$ cat config.mk
export PLATFORM = asap7
export DESIGN_NAME = serial_sub
export DESIGN_NICKNAME = d
export VERILOG_FILES = /design/src/rtl/serial_sub.sv
export SDC_FILE = /design/constraint.sdc
export NUM_CORES = 1
export LEC_CHECK = 0
export ABC_AREA = 1
export BUFFER_PORTS_ARGS = -buffer_cell BUFx2_ASAP7_75t_R
export CORE_MARGIN = 2
export CORE_UTILIZATION = 60
export CORNER = TC
export CTS_CLUSTER_SIZE = 40
export DETAILED_ROUTE_END_ITERATION = 12
export GPL_TIMING_DRIVEN = 1
export PLACE_DENSITY = 0.84
export SYNTH_ARGS = -nofsm -noshare
export SYNTH_HDL_FRONTEND = slang
export SYNTH_SLANG_ARGS = --single-unit
$ cat constraint.sdc
# times in ps, capacitances in fF
create_clock -name clk -period 610 [get_ports clk]
set_input_delay 30.5 -clock clk [delete_from_list [all_inputs] [get_ports clk]]
set_output_delay 30.5 -clock clk [all_outputs]
set_load 0.5 [all_outputs]
$ cat src/rtl/serial_sub.sv
// -----------------------------------------------------------------------------
// serial_sub
//   Bit-serial subtractor computing diff = a - b (modulo 2^WIDTH), one bit per
//   clock, LSB first. A single borrow flop plus shift registers replace a
//   WIDTH-bit ripple-borrow chain.
//
//   Operation timeline (E0 = accept edge):
//     E0            : IDLE & start -> operands latched, enter SHIFT, busy=1
//     E1 .. EWIDTH  : one difference bit per edge; the last one enters DONE
//     EWIDTH+1      : DONE -> IDLE, diff/borrow(/ovf) loaded, done pulses
//   start is only looked at in IDLE, so requests during SHIFT/DONE are dropped.
//   With start held high the next accept is EWIDTH+2.
//
// Parameters
//   WIDTH   operand/result width in bits (>= 2)
//
// Ports
//   clk     rising-edge clock
//   rst_n   asynchronous active-low reset
//   start   operation request, sampled only in IDLE
//   a, b    minuend / subtrahend, captured on the accept edge
//   busy    high while shifting
//   done    one-cycle pulse; diff/borrow valid from this cycle on
//   diff    a - b modulo 2^WIDTH, held until the next result
//   borrow  final borrow-out, 1 iff a < b (unsigned)
//   ovf     two's-complement overflow of the subtraction
//
// Configuration
//   SERIAL_SUB_OVF_EN  when defined, adds the ovf port and the operand-MSB
//                      capture that feeds it.
// -----------------------------------------------------------------------------
module serial_sub #(
  parameter int WIDTH = 8
) (
  input  logic             clk,
  input  logic             rst_n,
  input  logic             start,
  input  logic [WIDTH-1:0] a,
  input  logic [WIDTH-1:0] b,
  output logic             busy,
  output logic             done,
  output logic [WIDTH-1:0] diff,
  output logic             borrow
`ifdef SERIAL_SUB_OVF_EN
  ,
  output logic             ovf
`endif
);

  localparam int CNT_W = $clog2(WIDTH) + 1;
  localparam logic [CNT_W-1:0] LAST_CNT = CNT_W'(WIDTH - 1);

  typedef enum logic [1:0] {
    ST_IDLE  = 2'd0,
    ST_SHIFT = 2'd1,
    ST_DONE  = 2'd2
  } state_t;

  // Full-subtractor cell: difference bit
  function automatic logic sub_diff_bit(input logic a0, input logic b0, input logic bin);
    sub_diff_bit = a0 ^ b0 ^ bin;
  endfunction

  // Full-subtractor cell: borrow-out
  function automatic logic sub_borrow_bit(input logic a0, input logic b0, input logic bin);
    sub_borrow_bit = (~a0 & b0) | (~(a0 ^ b0) & bin);
  endfunction

  state_t             state_r;
  logic [WIDTH-1:0]   a_sh_r;
  logic [WIDTH-1:0]   b_sh_r;
  // Result is assembled here so diff never shows partial values.
  logic [WIDTH-1:0]   res_sh_r;
  logic               bin_r;
  logic [CNT_W-1:0]   cnt_r;

`ifdef SERIAL_SUB_OVF_EN
  // Operand sign bits are lost to the right shift, so keep copies.
  logic               a_msb_r;
  logic               b_msb_r;
`endif

  logic               d_s;
  logic               bout_s;

  // Current bit of the serial subtraction
  always_comb begin
    d_s    = 1'b0;
    bout_s = 1'b0;
    d_s    = sub_diff_bit(a_sh_r[0], b_sh_r[0], bin_r);
    bout_s = sub_borrow_bit(a_sh_r[0], b_sh_r[0], bin_r);
  end

  // Control FSM, datapath shift registers and registered outputs
  always_ff @(posedge clk or negedge rst_n) begin
    if (!rst_n) begin
      state_r  <= ST_IDLE;
      a_sh_r   <= {WIDTH{1'b0}};
      b_sh_r   <= {WIDTH{1'b0}};
      res_sh_r <= {WIDTH{1'b0}};
      bin_r    <= 1'b0;
      cnt_r    <= {CNT_W{1'b0}};
      busy     <= 1'b0;
      done     <= 1'b0;
      diff     <= {WIDTH{1'b0}};
      borrow   <= 1'b0;
`ifdef SERIAL_SUB_OVF_EN
      a_msb_r  <= 1'b0;
      b_msb_r  <= 1'b0;
      ovf      <= 1'b0;
`endif
    end else begin
      case (state_r)
        ST_IDLE: begin
          done <= 1'b0;
          if (start) begin
            a_sh_r   <= a;
            b_sh_r   <= b;
            res_sh_r <= {WIDTH{1'b0}};
            bin_r    <= 1'b0;
            cnt_r    <= {CNT_W{1'b0}};
            busy     <= 1'b1;
            state_r  <= ST_SHIFT;
`ifdef SERIAL_SUB_OVF_EN
            a_msb_r  <= a[WIDTH-1];
            b_msb_r  <= b[WIDTH-1];
`endif
          end else begin
            busy    <= 1'b0;
            state_r <= ST_IDLE;
          end
        end

        ST_SHIFT: begin
          done     <= 1'b0;
          // Difference bits enter from the MSB side; after WIDTH shifts
          // the first (LSB) bit has reached position 0.
          res_sh_r <= {d_s, res_sh_r[WIDTH-1:1]};
          a_sh_r   <= {1'b0, a_sh_r[WIDTH-1:1]};
          b_sh_r   <= {1'b0, b_sh_r[WIDTH-1:1]};
          bin_r    <= bout_s;
          cnt_r    <= cnt_r + CNT_W'(1);
          if (cnt_r == LAST_CNT) begin
            busy    <= 1'b0;
            state_r <= ST_DONE;
          end else begin
            busy    <= 1'b1;
            state_r <= ST_SHIFT;
          end
        end

        ST_DONE: begin
          // bin_r now holds the borrow-out of the MSB cell.
          diff    <= res_sh_r;
          borrow  <= bin_r;
`ifdef SERIAL_SUB_OVF_EN
          ovf     <= (a_msb_r != b_msb_r) & (res_sh_r[WIDTH-1] != a_msb_r);
`endif
          done    <= 1'b1;
          busy    <= 1'b0;
          state_r <= ST_IDLE;
        end

        default: begin
          busy    <= 1'b0;
          done    <= 1'b0;
          state_r <= ST_IDLE;
        end
      endcase
    end
  end

endmodule
**After elaboration in Yosys (flattened, before gate mapping)**

Cells that the tools add are included.

- Register bits after elaboration: 42
- Bits of input ports: 19
- Output and inout port bits: 11
- Word-level logic and storage cells: 42

- Add/subtract/negate cells: 1
- Eq/ne operators: 4
- Mux-type cells: 17
- Bitwise gates (word level): 7
- Reduce and logical (&&, ||, !) cells: 3

Operators by type and width:

| operator | number |
|---|---|
| $pmux W8 S2 | 3 |
| $mux W8 | 3 |
| $pmux W4 S2 | 1 |
| $mux W1 | 5 |
| $add A4 B1 Y4 const B | 1 |
| $eq A4 B3 Y1 const B | 1 |
| $mux W4 | 1 |
| $pmux W1 S2 | 2 |
| $pmux W2 S2 | 1 |
| $and A1 B1 Y1 | 2 |
| $eq A2 B1 Y1 const B | 1 |
| $eq A2 B2 Y1 const B | 1 |
| $logic_not A2 Y1 | 1 |
| $mux W2 | 1 |
| $ne A2 B2 Y1 const B | 1 |
| $not A1 Y1 | 2 |
| $reduce_and A2 Y1 | 1 |
| $reduce_bool A2 Y1 | 1 |
| $xor A1 B1 Y1 | 2 |
| $or A1 B1 Y1 | 1 |

**Longest topological paths before layout**

Gate-level depths: netlist of run 1.

- Depth in word-level cells: 5
- Mapped depth: 7
- Gate-level depth less buffers: 5

**Worst setup path before layout of run 1**

OpenSTA, ideal clock, no wires.

- Path kind: reg-to-reg
- From: register state_r[1]
- To: register a_sh_r[6]
- Library setup time: 22.2 ps
- Data arrival time: 190.8 ps
- Required time: 587.8 ps
- Path slack: 397.1 ps
- Cell stages (with the launch flop): 7
- Path buffers: 2
- Clock period less this slack: 212.9 ps
- Cells stage by stage: DFFASRHQNx1 -> INVx3 -> NOR2x1 -> BUFx6f -> BUFx6f -> AOI21x1 -> AOI21x1

- Word-level cells in the longest chain between the ends: 3
- Elaborated cells between the ends (all ways): 6
- Those cells by class: eq/ne (2); mux (1); reduce/logical (3)

RTL lines:

| item | RTL line | text |
|---|---|---|
| start: declaration | 69 | `state_t state_r;` |
| start signal: assignment | 97 | `state_r <= ST_IDLE;` |
| start signal: assignment | 123 | `state_r <= ST_SHIFT;` |
| start signal: assignment | 130 | `state_r <= ST_IDLE;` |
| $eq A2 B1 Y1 or $logic_not A2 Y1 (tied branches) | 113 | `case (state_r)` |
| $reduce_bool A2 Y1 (no source line) or $ne A2 B2 Y1 (tied branches) | - |  |
| $reduce_and A2 Y1 (no source line) | - |  |
| end signal: assignment | 98 | `a_sh_r <= {WIDTH{1'b0}};` |
| end signal: assignment | 139 | `a_sh_r <= {1'b0, a_sh_r[WIDTH-1:1]};` |
| end: declaration | 70 | `logic [WIDTH-1:0] a_sh_r;` |

Parallel ways exist; a longest one is shown, timed or not.
A chain may end at the register's enable or synchronous reset.

**Worst setup path in the final report of run 1**

- From: register state_r[0]
- To: register b_sh_r[7]

- Word-level cells in the longest chain between the ends: 3
- Elaborated cells between the ends (all ways): 6
- Those cells by class: eq/ne (2); mux (1); reduce/logical (3)

RTL lines:

| item | RTL line | text |
|---|---|---|
| $eq A2 B1 Y1 or $logic_not A2 Y1 (tied branches) | 113 |  |
| $reduce_bool A2 Y1 (no source line) or $ne A2 B2 Y1 (tied branches) | - |  |
| $reduce_and A2 Y1 (no source line) | - |  |
| end signal: assignment | 99 | `b_sh_r <= {WIDTH{1'b0}};` |
| end signal: assignment | 140 | `b_sh_r <= {1'b0, b_sh_r[WIDTH-1:1]};` |
| end: declaration | 71 | `logic [WIDTH-1:0] b_sh_r;` |

Parallel ways exist; a longest one is shown, timed or not.

==> results of run 1 <==
-- synth_stat cells (all sizes together) --
cell type	n	area share [%]
DFFASRHQN	41	51
INV	40	6.2
AOI21	28	11
OAI21	17	6.5
NOR2	15	4.5
AND2	14	4.0
BUF	11	4.7
AO22	10	4.8
AO21	9	2.6
NAND2	8	2.3
OAI22	2	0.95
AND3	1	0.29
FA	1	0.67
NAND3	1	0.52
TIEHI	1	0.14
XOR2	1	0.52
-- per-layer routing --
layer | part of all wire (%) | track usage [%]
M3 | 50 | 10.28
M7 | 0 | 0
M2 | 36 | 10.31
M6 | 0 | 0
M4 | 8.6 | 2.108
M5 | 4.7 | 2.666
-- flip-flops by register name, summed over array words and instances (netlist names) --
name and flops:
a_sh_r 8, b_sh_r 8, bin_r 1, borrow 1
cnt_r 4, diff 8, done 1, res_sh_r 8
state_r 2
-- kinds of logic (layout without fill, tap and decap cells) --
logic type	count (synthesis)	after routing	synth area share [%]
other	1	41	0.1429
adders and majority gates	1	1	0.6667
AOI/OAI and AO/OA	66	66	25.43
DFF	41	41	50.76
and+or+nand+nor	39	39	11.57
xor gates and xnor gates	1	1	0.5238
buffers and inverters	51	105	10.90
-- cell type report --
cell class / instances / area share (%)
sequential: 41 / 41.71
inverter: 40 / 5.086
clock buffer: 7 / 1.643
clock inverter: 1 / 0.1956
timing repair buffer: 57 / 11.27
tap: 50 / 3.912
multi-input combinational: 107 / 31.38
tie: 41 / 4.812
-- per-stage QoR --
| step | power [mW] | utilization, % |
|---|---|---|
| after CTS | 0.3503 | 76.98 |
| after global placement | 0.3056 | 72.79 |
| after detailed placement | 0.3084 | 72.79 |
| final | 0.3496 | 78.05 |
| after global routing | 0.3651 | 78.05 |
| after floorplan | 0.2931 | - |
-- power by group through the flow --
stage / combinational [mW] / clock, mW / sequential (mW)
after floorplan: 0.154 / 0 / 0.139
after global placement: 0.160 / 0 / 0.146
after detailed placement: 0.162 / 0 / 0.146
after CTS: 0.165 / 0.0419 / 0.144
after global routing: 0.175 / 0.0445 / 0.146
final: 0.164 / 0.0416 / 0.144
-- repair_timing --
action / 4_1_cts / 5_1_grt
hold buffers: 18 / 7
endpoints found under the hold margin: 16 / 7
setup endpoints to repair: 0 / 0
-- worst min-delay path: stages --
cell and delay (ps):
BUFx2 15, BUFx2 18, OAI21x1 7, AOI21x1 8
-- path summary, 6_finish.rpt --
check                      slack [ps]         to
max                               266  b_sh_r[7]
min                                 3  a_sh_r[6]
max reg2reg                       266  b_sh_r[7]
min reg2reg                        55   cnt_r[3]
max in group asynchronous         569  a_sh_r[1]
min in group asynchronous           3  b_sh_r[4]
==> impl_results.md, run 1 <==
* CP cell instances: INVx6, OAI21x1, BUFx3, INVx4, OAI22x1, BUFx2
* Slew headroom at 30.60%
* Htree depth at 2
* Final hold slack at 3.117 ps
* Startpoint types: register
* Hold path cells at 4
* GP Congestion at 0.5382
* Port Buf Inserts at 29
* Maximum VDD drop at 0.003032 V
* Gr usage total at 5.186%
* WL/cell at 1.416 microns
* Data required, critical path at 652 ps
* Routed vias/inst at 5.613
* Boundary Pins at 30
* Post-route cell area at 37.27 sq um
* Hold Fails Final Rpt at 0
* Final worst path period need at 343.8 ps
* Max Clock Freq at 2909 MHz
* # DRC at 0
* WP depth at 6
* Fin cells at 344
* First-pass GRT wire length at 849 microns
* Remaining global-route overflow at 0
* Sw Ratio at 39.29%
* TritonRoute pass-1 iters at 3
* Routed Wire Length at 487 microns
* Fin. max-slew vios at 0
* Register Area at 15.54 sq um
* Commonest non-fill, non-tap cell in the layout: BUFx2
* Worst Skew at 4.866 ps
* Placed cell area at 34.76 sq um
* Multi-input logic area at 11.69 sq um
* # resized after CTS at 0
* HP Start: a[6]
* Routed Antenna Nets at 0
* CP max-delay cell: DFFASRHQNx1
* Setup crit end kind: register
* Sequential share of the synthesized area at 50.76%
* CP Buf/Inv Count at 4
* Critical Path Start: state_r[0]
* Crit Path Category: register to register
* Clk slew on worst S/H paths at 37 ps
* Clock Latency Late Sink at 54 ps
* Setup bufs post-CTS at 0
* Clk buf depth at 2
* Yosys reg bits at 41
* Commonest cells after routing, fill and taps aside: 60 x BUFx2, 41 x DFFASRHQNx1, 41 x TIEHIx1
* RSZ-0062 raised after global routing: no
* P per Cell Area at 9381 mW/mm^2
* Worst Path Arrival at 386 ps
* Clock power frac at 11.9%
* Core area at 47.75 sq um
* Pint at 0.2122 mW
* ANT cells at 0
* Period utilization at 56.36%
* DP HPWL at 350.7 microns
* Mapped Cells at 200
* Die Span Y at 11.14 microns
* FILL cells at 228
* Synth cell types at 23
* Clock tree sinks at 41
* Initial DRC Count at 64
* Largest net degree at the start of global routing at 42
* Share of cells above drive strength 1 at 31.97%
* Mapped cell area at 30.62 sq um
* Via count of the first global-routing pass at 1901
* CP Max Fanout at 40
* WL M3 at 244 microns
* Net switching power at 0.1374 mW
* Crit-path leading delay family: flip-flops
* Worst Max-Slew Pin Slew at 222.1 ps
* Pre-CTS setup slack at 272.3 ps
* Final worst setup slack at 266.2 ps
* Combinational Power Share at 47.0%
* Cell Rows at 25
* Yosys Warn Count at 1
* TritonCTS clock tree: built
* Area grow syn2layout at 21.71%
* FF-to-FF Start: state_r[0]
* Class of the most critical hold timing path: primary input to register
* Initial Utilization at 64.12%
* R2R depth at 6
* Num CTS Buffers at 5
* Static Leak at 24.27 nW
* Sequential share of power at 41.1%
* Mean post-synth cell area at 0.1531 sq um
* Max-cap violations at 0
* WL M4 at 42 microns
* DIE AREA at 124.2 sq um
* Via Count at 1931
* Final setup vio count at 0
* Status: complete, no violations
* Fin Setup TNS at 0 ps
* Max stage delay on crit path at 156 ps
* Root buf cell: BUFx2
* M2 wire length at 177 microns
* Die Wd at 11.14 microns
* Nets at 313
* Cell total after placement at 311
(Power assumes the default switching activity.)
==> run 2: changes to the inputs <==
Settings changed: CORE_UTILIZATION 60 to 52, PLACE_DENSITY 0.84 to 0.77.
Clock period 610 ps to 280 ps, I/O delays scaled along.
==> run 2 against run 1 <==
Final area increased by 3.8%. Die area rose by 9.7%. Power up 130%. Via count rose by 5.7%. Highest routed layer unchanged. Sequential share of layout area down 1.5 points. Global-route usage fell by 0.10 points. Maximum frequency grew 35%. Sequential cell count unchanged.
==> impl_results.md, run 2 (synthesis gave the netlist of run 1 again) <==
* Status: complete, no violations
* Combinational Power Share at 47.0% (about the same)
* Gr usage total at 5.083% (-0.10 points)
* Startpoint types: register
* Static Leak at 25.90 nW (+6.7%)
* # resized after CTS at 0 (unchanged)
* Via Count at 2042 (+5.7%)
* Cell Rows at 27 (+8.0%)
* Hold Fails Final Rpt at 0 (unchanged)
* Placed cell area at 35.14 sq um (+1.1%)
* CP Buf/Inv Count at 2 (-2)
* Fin Setup TNS at 0 ps (unchanged)
* Via count of the first global-routing pass at 1947 (+2.4%)
* Pint at 0.4864 mW (+130%)
* Root buf cell: BUFx2
* Commonest non-fill, non-tap cell in the layout: BUFx2
* Sequential share of power at 38.9% (-2.2 points)
* Clk buf depth at 2 (unchanged)
* Class of the most critical hold timing path: primary input to async pin
* DP HPWL at 369.4 microns (+5.3%)
* Net switching power at 0.3012 mW (+120%)
* RSZ-0062 raised after global routing: no
* Die Span Y at 11.67 microns (+4.8%)
* Worst Skew at 4.926 ps (+0.05961 ps)
* Htree depth at 2 (unchanged)
* Worst Path Arrival at 290 ps (-95 ps)
* Data required, critical path at 316 ps (-336 ps)
* First-pass GRT wire length at 904 microns (+6.5%)
* Clock tree sinks at 41 (unchanged)
* Core area at 55.51 sq um (+16%)
* ANT cells at 0 (unchanged)
* Initial DRC Count at 27 (-58%)
* P per Cell Area at 20360 mW/mm^2 (+120%)
* Max stage delay on crit path at 101 ps (-54 ps)
* Routed Antenna Nets at 0 (unchanged)
* Maximum VDD drop at 0.005114 V (+69%)
* TritonCTS clock tree: built
* CP cell instances: INVx6, OAI21x1, BUFx3, AND2x2, AOI21x1
* Final setup vio count at 0 (unchanged)
* Sw Ratio at 38.25% (-1.0 points)
* Setup crit end kind: register
* Num CTS Buffers at 5 (unchanged)
* Commonest cells after routing, fill and taps aside: 70 x BUFx2, 41 x DFFASRHQNx1, 41 x TIEHIx1
* Clock power frac at 14.1% (+2.2 points)
* Clk slew on worst S/H paths at 37 ps (about the same)
* Boundary Pins at 30 (unchanged)
* Setup bufs post-CTS at 0 (unchanged)
* Hold buffers post-CTS at 36 (+18)
* Routed Wire Length at 529 microns (+8.6%)
* Power consumption at 0.7877 mW (+130%)
* Crit Path Category: register to register
* TritonRoute pass-1 iters at 2 (-1)
* Crit-path leading delay family: flip-flops
* Register Area at 15.54 sq um (unchanged)
* Remaining global-route overflow at 0 (unchanged)
* Max Clock Freq at 3929 MHz (+35%)
* Area grow syn2layout at 26.33%
* Die Wd at 11.67 microns (+4.8%)
* Largest net degree at the start of global routing at 42 (unchanged)
* Routed vias/inst at 5.641 (+0.49%)
* Post-route cell area at 38.68 sq um (+3.8%)
* Worst Max-Slew Pin Slew at 174.1 ps (-47.96 ps)
* Final worst setup slack at 25.50 ps (-240.7 ps)
* Port Buf Inserts at 29 (unchanged)
* Multi-input logic area at 11.69 sq um (unchanged)
* # DRC at 0 (unchanged)
* Nets at 327 (+4.5%)
* WL/cell at 1.461 microns (+3.2%)
* CP Max Fanout at 20 (-50%)
* GP Congestion at 0.5362 (-0.37%)
* Clock Latency Late Sink at 54 ps (about the same)
* Final core utilization at 69.69% (-8.4 points)
* Period utilization at 90.89% (+35 points)
* FILL cells at 281 (+23%)
* Slew headroom at 45.59% (+15 points)
* Share of cells above drive strength 1 at 35.06% (+3.1 points)
* DIE AREA at 136.3 sq um (+9.7%)
* Final worst path period need at 254.5 ps (-89.29 ps)
* CP max-delay cell: DFFASRHQNx1
* Pre-CTS setup slack at 32.25 ps (-240.0 ps)
* Initial Utilization at 55.16% (-9.0 points)
* Max-cap violations at 0 (unchanged)
* Fin. max-slew vios at 0 (unchanged)
-- run 2: cell type report --
type,count,area share (%)
flip-flops and latches,41,40.18
multi-input cells,107,30.23
repair buffers,71,13.61
inverters,40,4.900
tie cells,41,4.636
well taps,54,4.071
clock buffers,8,2.375
-- run 2: stage by stage --
stage,cells,hold WS [ps]
6_report,362,1.958
4_1_cts,362,3.016
3_5_place_dp,318,35.67
5_1_grt,362,3.183
2_1_floorplan,240,-7.163
3_3_place_gp,318,35.19
-- run 2: layer usage --
layer / wire length [microns] / track usage, %
M7: 0 / 0
M6: 0 / 0
M2: 189 / 10.20
M5: 23 / 1.809
M4: 49 / 2.143
M3: 266 / 10.55
-- run 2: final timing paths --
kind                       cells after the start         to        from  slack (ps)
max in group asynchronous                      2  b_sh_r[3]       rst_n         239
setup / recovery                               5  a_sh_r[5]  state_r[0]          26
hold reg to reg                                1   cnt_r[3]    cnt_r[3]          54
hold / removal                                 2    diff[2]       rst_n           2
min in group clk                               5  b_sh_r[4]        b[4]           6
setup reg to reg                               5  a_sh_r[5]  state_r[0]          26
-- run 2: power by group through the flow --
stage	Clock (mW)	Sequential [mW]	Combinational [mW]
after floorplan	0	0.303	0.335
after global placement	0	0.311	0.357
after detailed placement	0	0.312	0.361
after CTS	0.113	0.307	0.371
after global routing	0.118	0.311	0.393
final	0.111	0.306	0.370
-- run 2: worst register-to-register path, delay by kind of cell, from the launching register on --
| family | cells | stage delay [ps] |
|---|---|---|
| compound gates | 2 | 30 |
| buf+inv | 2 | 66 |
| simple gates | 1 | 39 |
| flops | 1 | 101 |
==> run 3: changes to the inputs <==
Settings changed: RECOVER_POWER set to 100.
==> run 3 against run 2 <==
Sequential cell count did not move. Core utilization is 0.29 points lower. Largest power group unchanged. Count of clock-buffer cells in the layout unchanged. Power is 1.4% lower. Wire length is 0.19% lower. Sequential share of layout area up 0.17 points. Clock skew shrank 0.12 ps. Die area unchanged. Critical path depth decreased by 1. Largest cell class unchanged. Clock power about the same. Register-to-register slack worse by 2 ps.
==> impl_results.md, run 3 (synthesis gave the netlist of run 1 again) <==
* Num CTS Buffers at 5 (unchanged)
* # resized after CTS at 0 (unchanged)
* CP Buf/Inv Count at 1 (-1)
* Clock Latency Late Sink at 54 ps (about the same)
* Slew headroom at 44.68% (-0.92 points)
* Setup crit end kind: register
* Worst Path Arrival at 307 ps (+16 ps)
* Via Count at 2036 (-0.29%)
* CP Max Fanout at 19 (-5.0%)
* Max Clock Freq at 3897 MHz (-0.83%)
* Status: complete, no violations
* Via count of the first global-routing pass at 1947 (unchanged)
* DP HPWL at 369.4 microns (unchanged)
* Startpoint types: register
* Crit Path Category: register to register
* Share of cells above drive strength 1 at 32.79% (-2.3 points)
* Htree depth at 2 (unchanged)
* WL M3 at 267 microns (+0.38%)
* Period utilization at 91.65% (+0.76 points)
* Hold Fails Final Rpt at 0 (unchanged)
* Remaining global-route overflow at 0 (unchanged)
* Core area at 55.51 sq um (unchanged)
* Commonest cells after routing, fill and taps aside: 71 x BUFx2, 41 x DFFASRHQNx1, 41 x TIEHIx1
* Area grow syn2layout at 25.81%
* Final worst path period need at 256.6 ps (+2.127 ps)
* Clock tree sinks at 41 (unchanged)
* Worst Skew at 4.805 ps (-0.1203 ps)
* Clk slew on worst S/H paths at 37 ps (about the same)
* Fin Setup TNS at 0 ps (unchanged)
* WL M4 at 47 microns (-4.1%)
* P per Cell Area at 20170 mW/mm^2 (-0.96%)
* WP depth at 4 (-1)
* Fin. max-slew vios at 0 (unchanged)
* Data required, critical path at 330 ps (+14 ps)
* Initial Utilization at 55.16% (unchanged)
* Cell Rows at 27 (unchanged)
* M2 wire length at 189 microns (unchanged)
* Routed Wire Length at 528 microns (-0.19%)
* Largest net degree at the start of global routing at 42 (unchanged)
* CP cell instances: INVx6, NOR2x1, NOR2x1, AO21x1
* Routed Antenna Nets at 0 (unchanged)
* Routed vias/inst at 5.624 (-0.29%)
* Multi-input logic area at 11.55 sq um (-1.2%)
* TritonCTS clock tree: built
* FILL cells at 282 (+0.36%)
* ANT cells at 0 (unchanged)
* Initial DRC Count at 36 (+33%)
* DIE AREA at 136.3 sq um (unchanged)
* Register Area at 15.54 sq um (unchanged)
* Class of the most critical hold timing path: primary input to async pin
* Boundary Pins at 30 (unchanged)
* CP max-delay cell: DFFASRHQNx1
* Gr usage total at 5.083% (unchanged)
* Power consumption at 0.7769 mW (-1.4%)
* Die Span Y at 11.67 microns (unchanged)
* WL/cell at 1.459 microns (-0.19%)
* Die Wd at 11.67 microns (unchanged)
* Nets at 327 (unchanged)
* TritonRoute pass-1 iters at 4 (+2)
* First-pass GRT wire length at 904 microns (unchanged)
* Worst Max-Slew Pin Slew at 177.0 ps (+2.930 ps)
* Final setup vio count at 0 (unchanged)
* Top cell by count, worst path: NOR2x1
* RSZ-0062 raised after global routing: no
* Root buf cell: BUFx2
* Max stage delay on crit path at 101 ps (about the same)
* # DRC at 0 (unchanged)
* Crit-path leading delay family: flip-flops
* GP Congestion at 0.5362 (unchanged)
* Static Leak at 25.54 nW (-1.4%)
* Maximum VDD drop at 0.005074 V (-0.78%)
* Clk buf depth at 2 (unchanged)
* Commonest non-fill, non-tap cell in the layout: BUFx2
* Max-cap violations at 0 (unchanged)
* R2R depth at 4 (-1)
* Port Buf Inserts at 29 (unchanged)
==> run 3: cell count changes in the layout (fill, tap and decap cells not counted) <==
cell    change
AO22x1      +6
AO22x2      -6
BUFx2       +1
BUFx3       -1
NOR2x1      +1
NOR2x2      -1
==> run 3: worst reg2reg max path: stages (launching register included) <==
cell	delay, ps
DFFASRHQNx1	101
INVx6	17
NOR2x1	75
NOR2x1	34
AO21x1	27
==> run 3: path summary, 6_finish.rpt <==
check / from / slack [ps] / endpoint
min in group clk: a[2] / 5 / a_sh_r[2]
worst min register to register: cnt_r[3] / 54 / cnt_r[3]
max in group asynchronous: rst_n / 238 / b_sh_r[2]
worst max-delay path: state_r[0] / 23 / diff[0]
worst min-delay path: rst_n / 1 / diff[2]
worst max register to register: state_r[0] / 23 / diff[0]
==> run 3: final cells by class <==
class / count / area share, %
Multi-Input combinational cell: 107 / 29.98
Sequential cell: 41 / 40.35
Tie cell: 41 / 4.656
Clock buffer: 8 / 2.385
Tap cell: 54 / 4.088
Inverter: 40 / 4.921
Timing Repair Buffer: 71 / 13.63
==> run 3: report_power, final <==
group | internal [mW] | switching, mW
registers | 0.259 | 0.0467
clock network | 0.0569 | 0.0545
logic | 0.163 | 0.197
total | 0.479 | 0.298
==> run 3: metal layers <==
metal	up-vias	GRT usage [%]	share of wire [%]
M6	0	0	0
M4	26	2.143	8.9
M7	-	0	0
M1	798	-	-
M5	0	1.809	4.4
M2	1120	10.20	36
M3	92	10.55	51
==> run 3: metrics by stage <==
step           std cells  hold WS, ps  util (%)  area, sq um  setup slack [ps]
2_1_floorplan        240       -7.163         -        32.37             67.07
3_3_place_gp         318        35.19     63.30        35.14             37.80
3_5_place_dp         318        35.67     63.30        35.14             32.25
4_1_cts              362        3.016     69.69        38.68             26.13
5_1_grt              362        3.183     69.40        38.52             11.12
6_report             362        1.394     69.40        38.52             23.38
==> run 3: what timing repair did <==
action,4_1_cts,5_1_grt
setup buffers,0,0
hold buffers,36,0
endpoints found under the hold margin,59,0
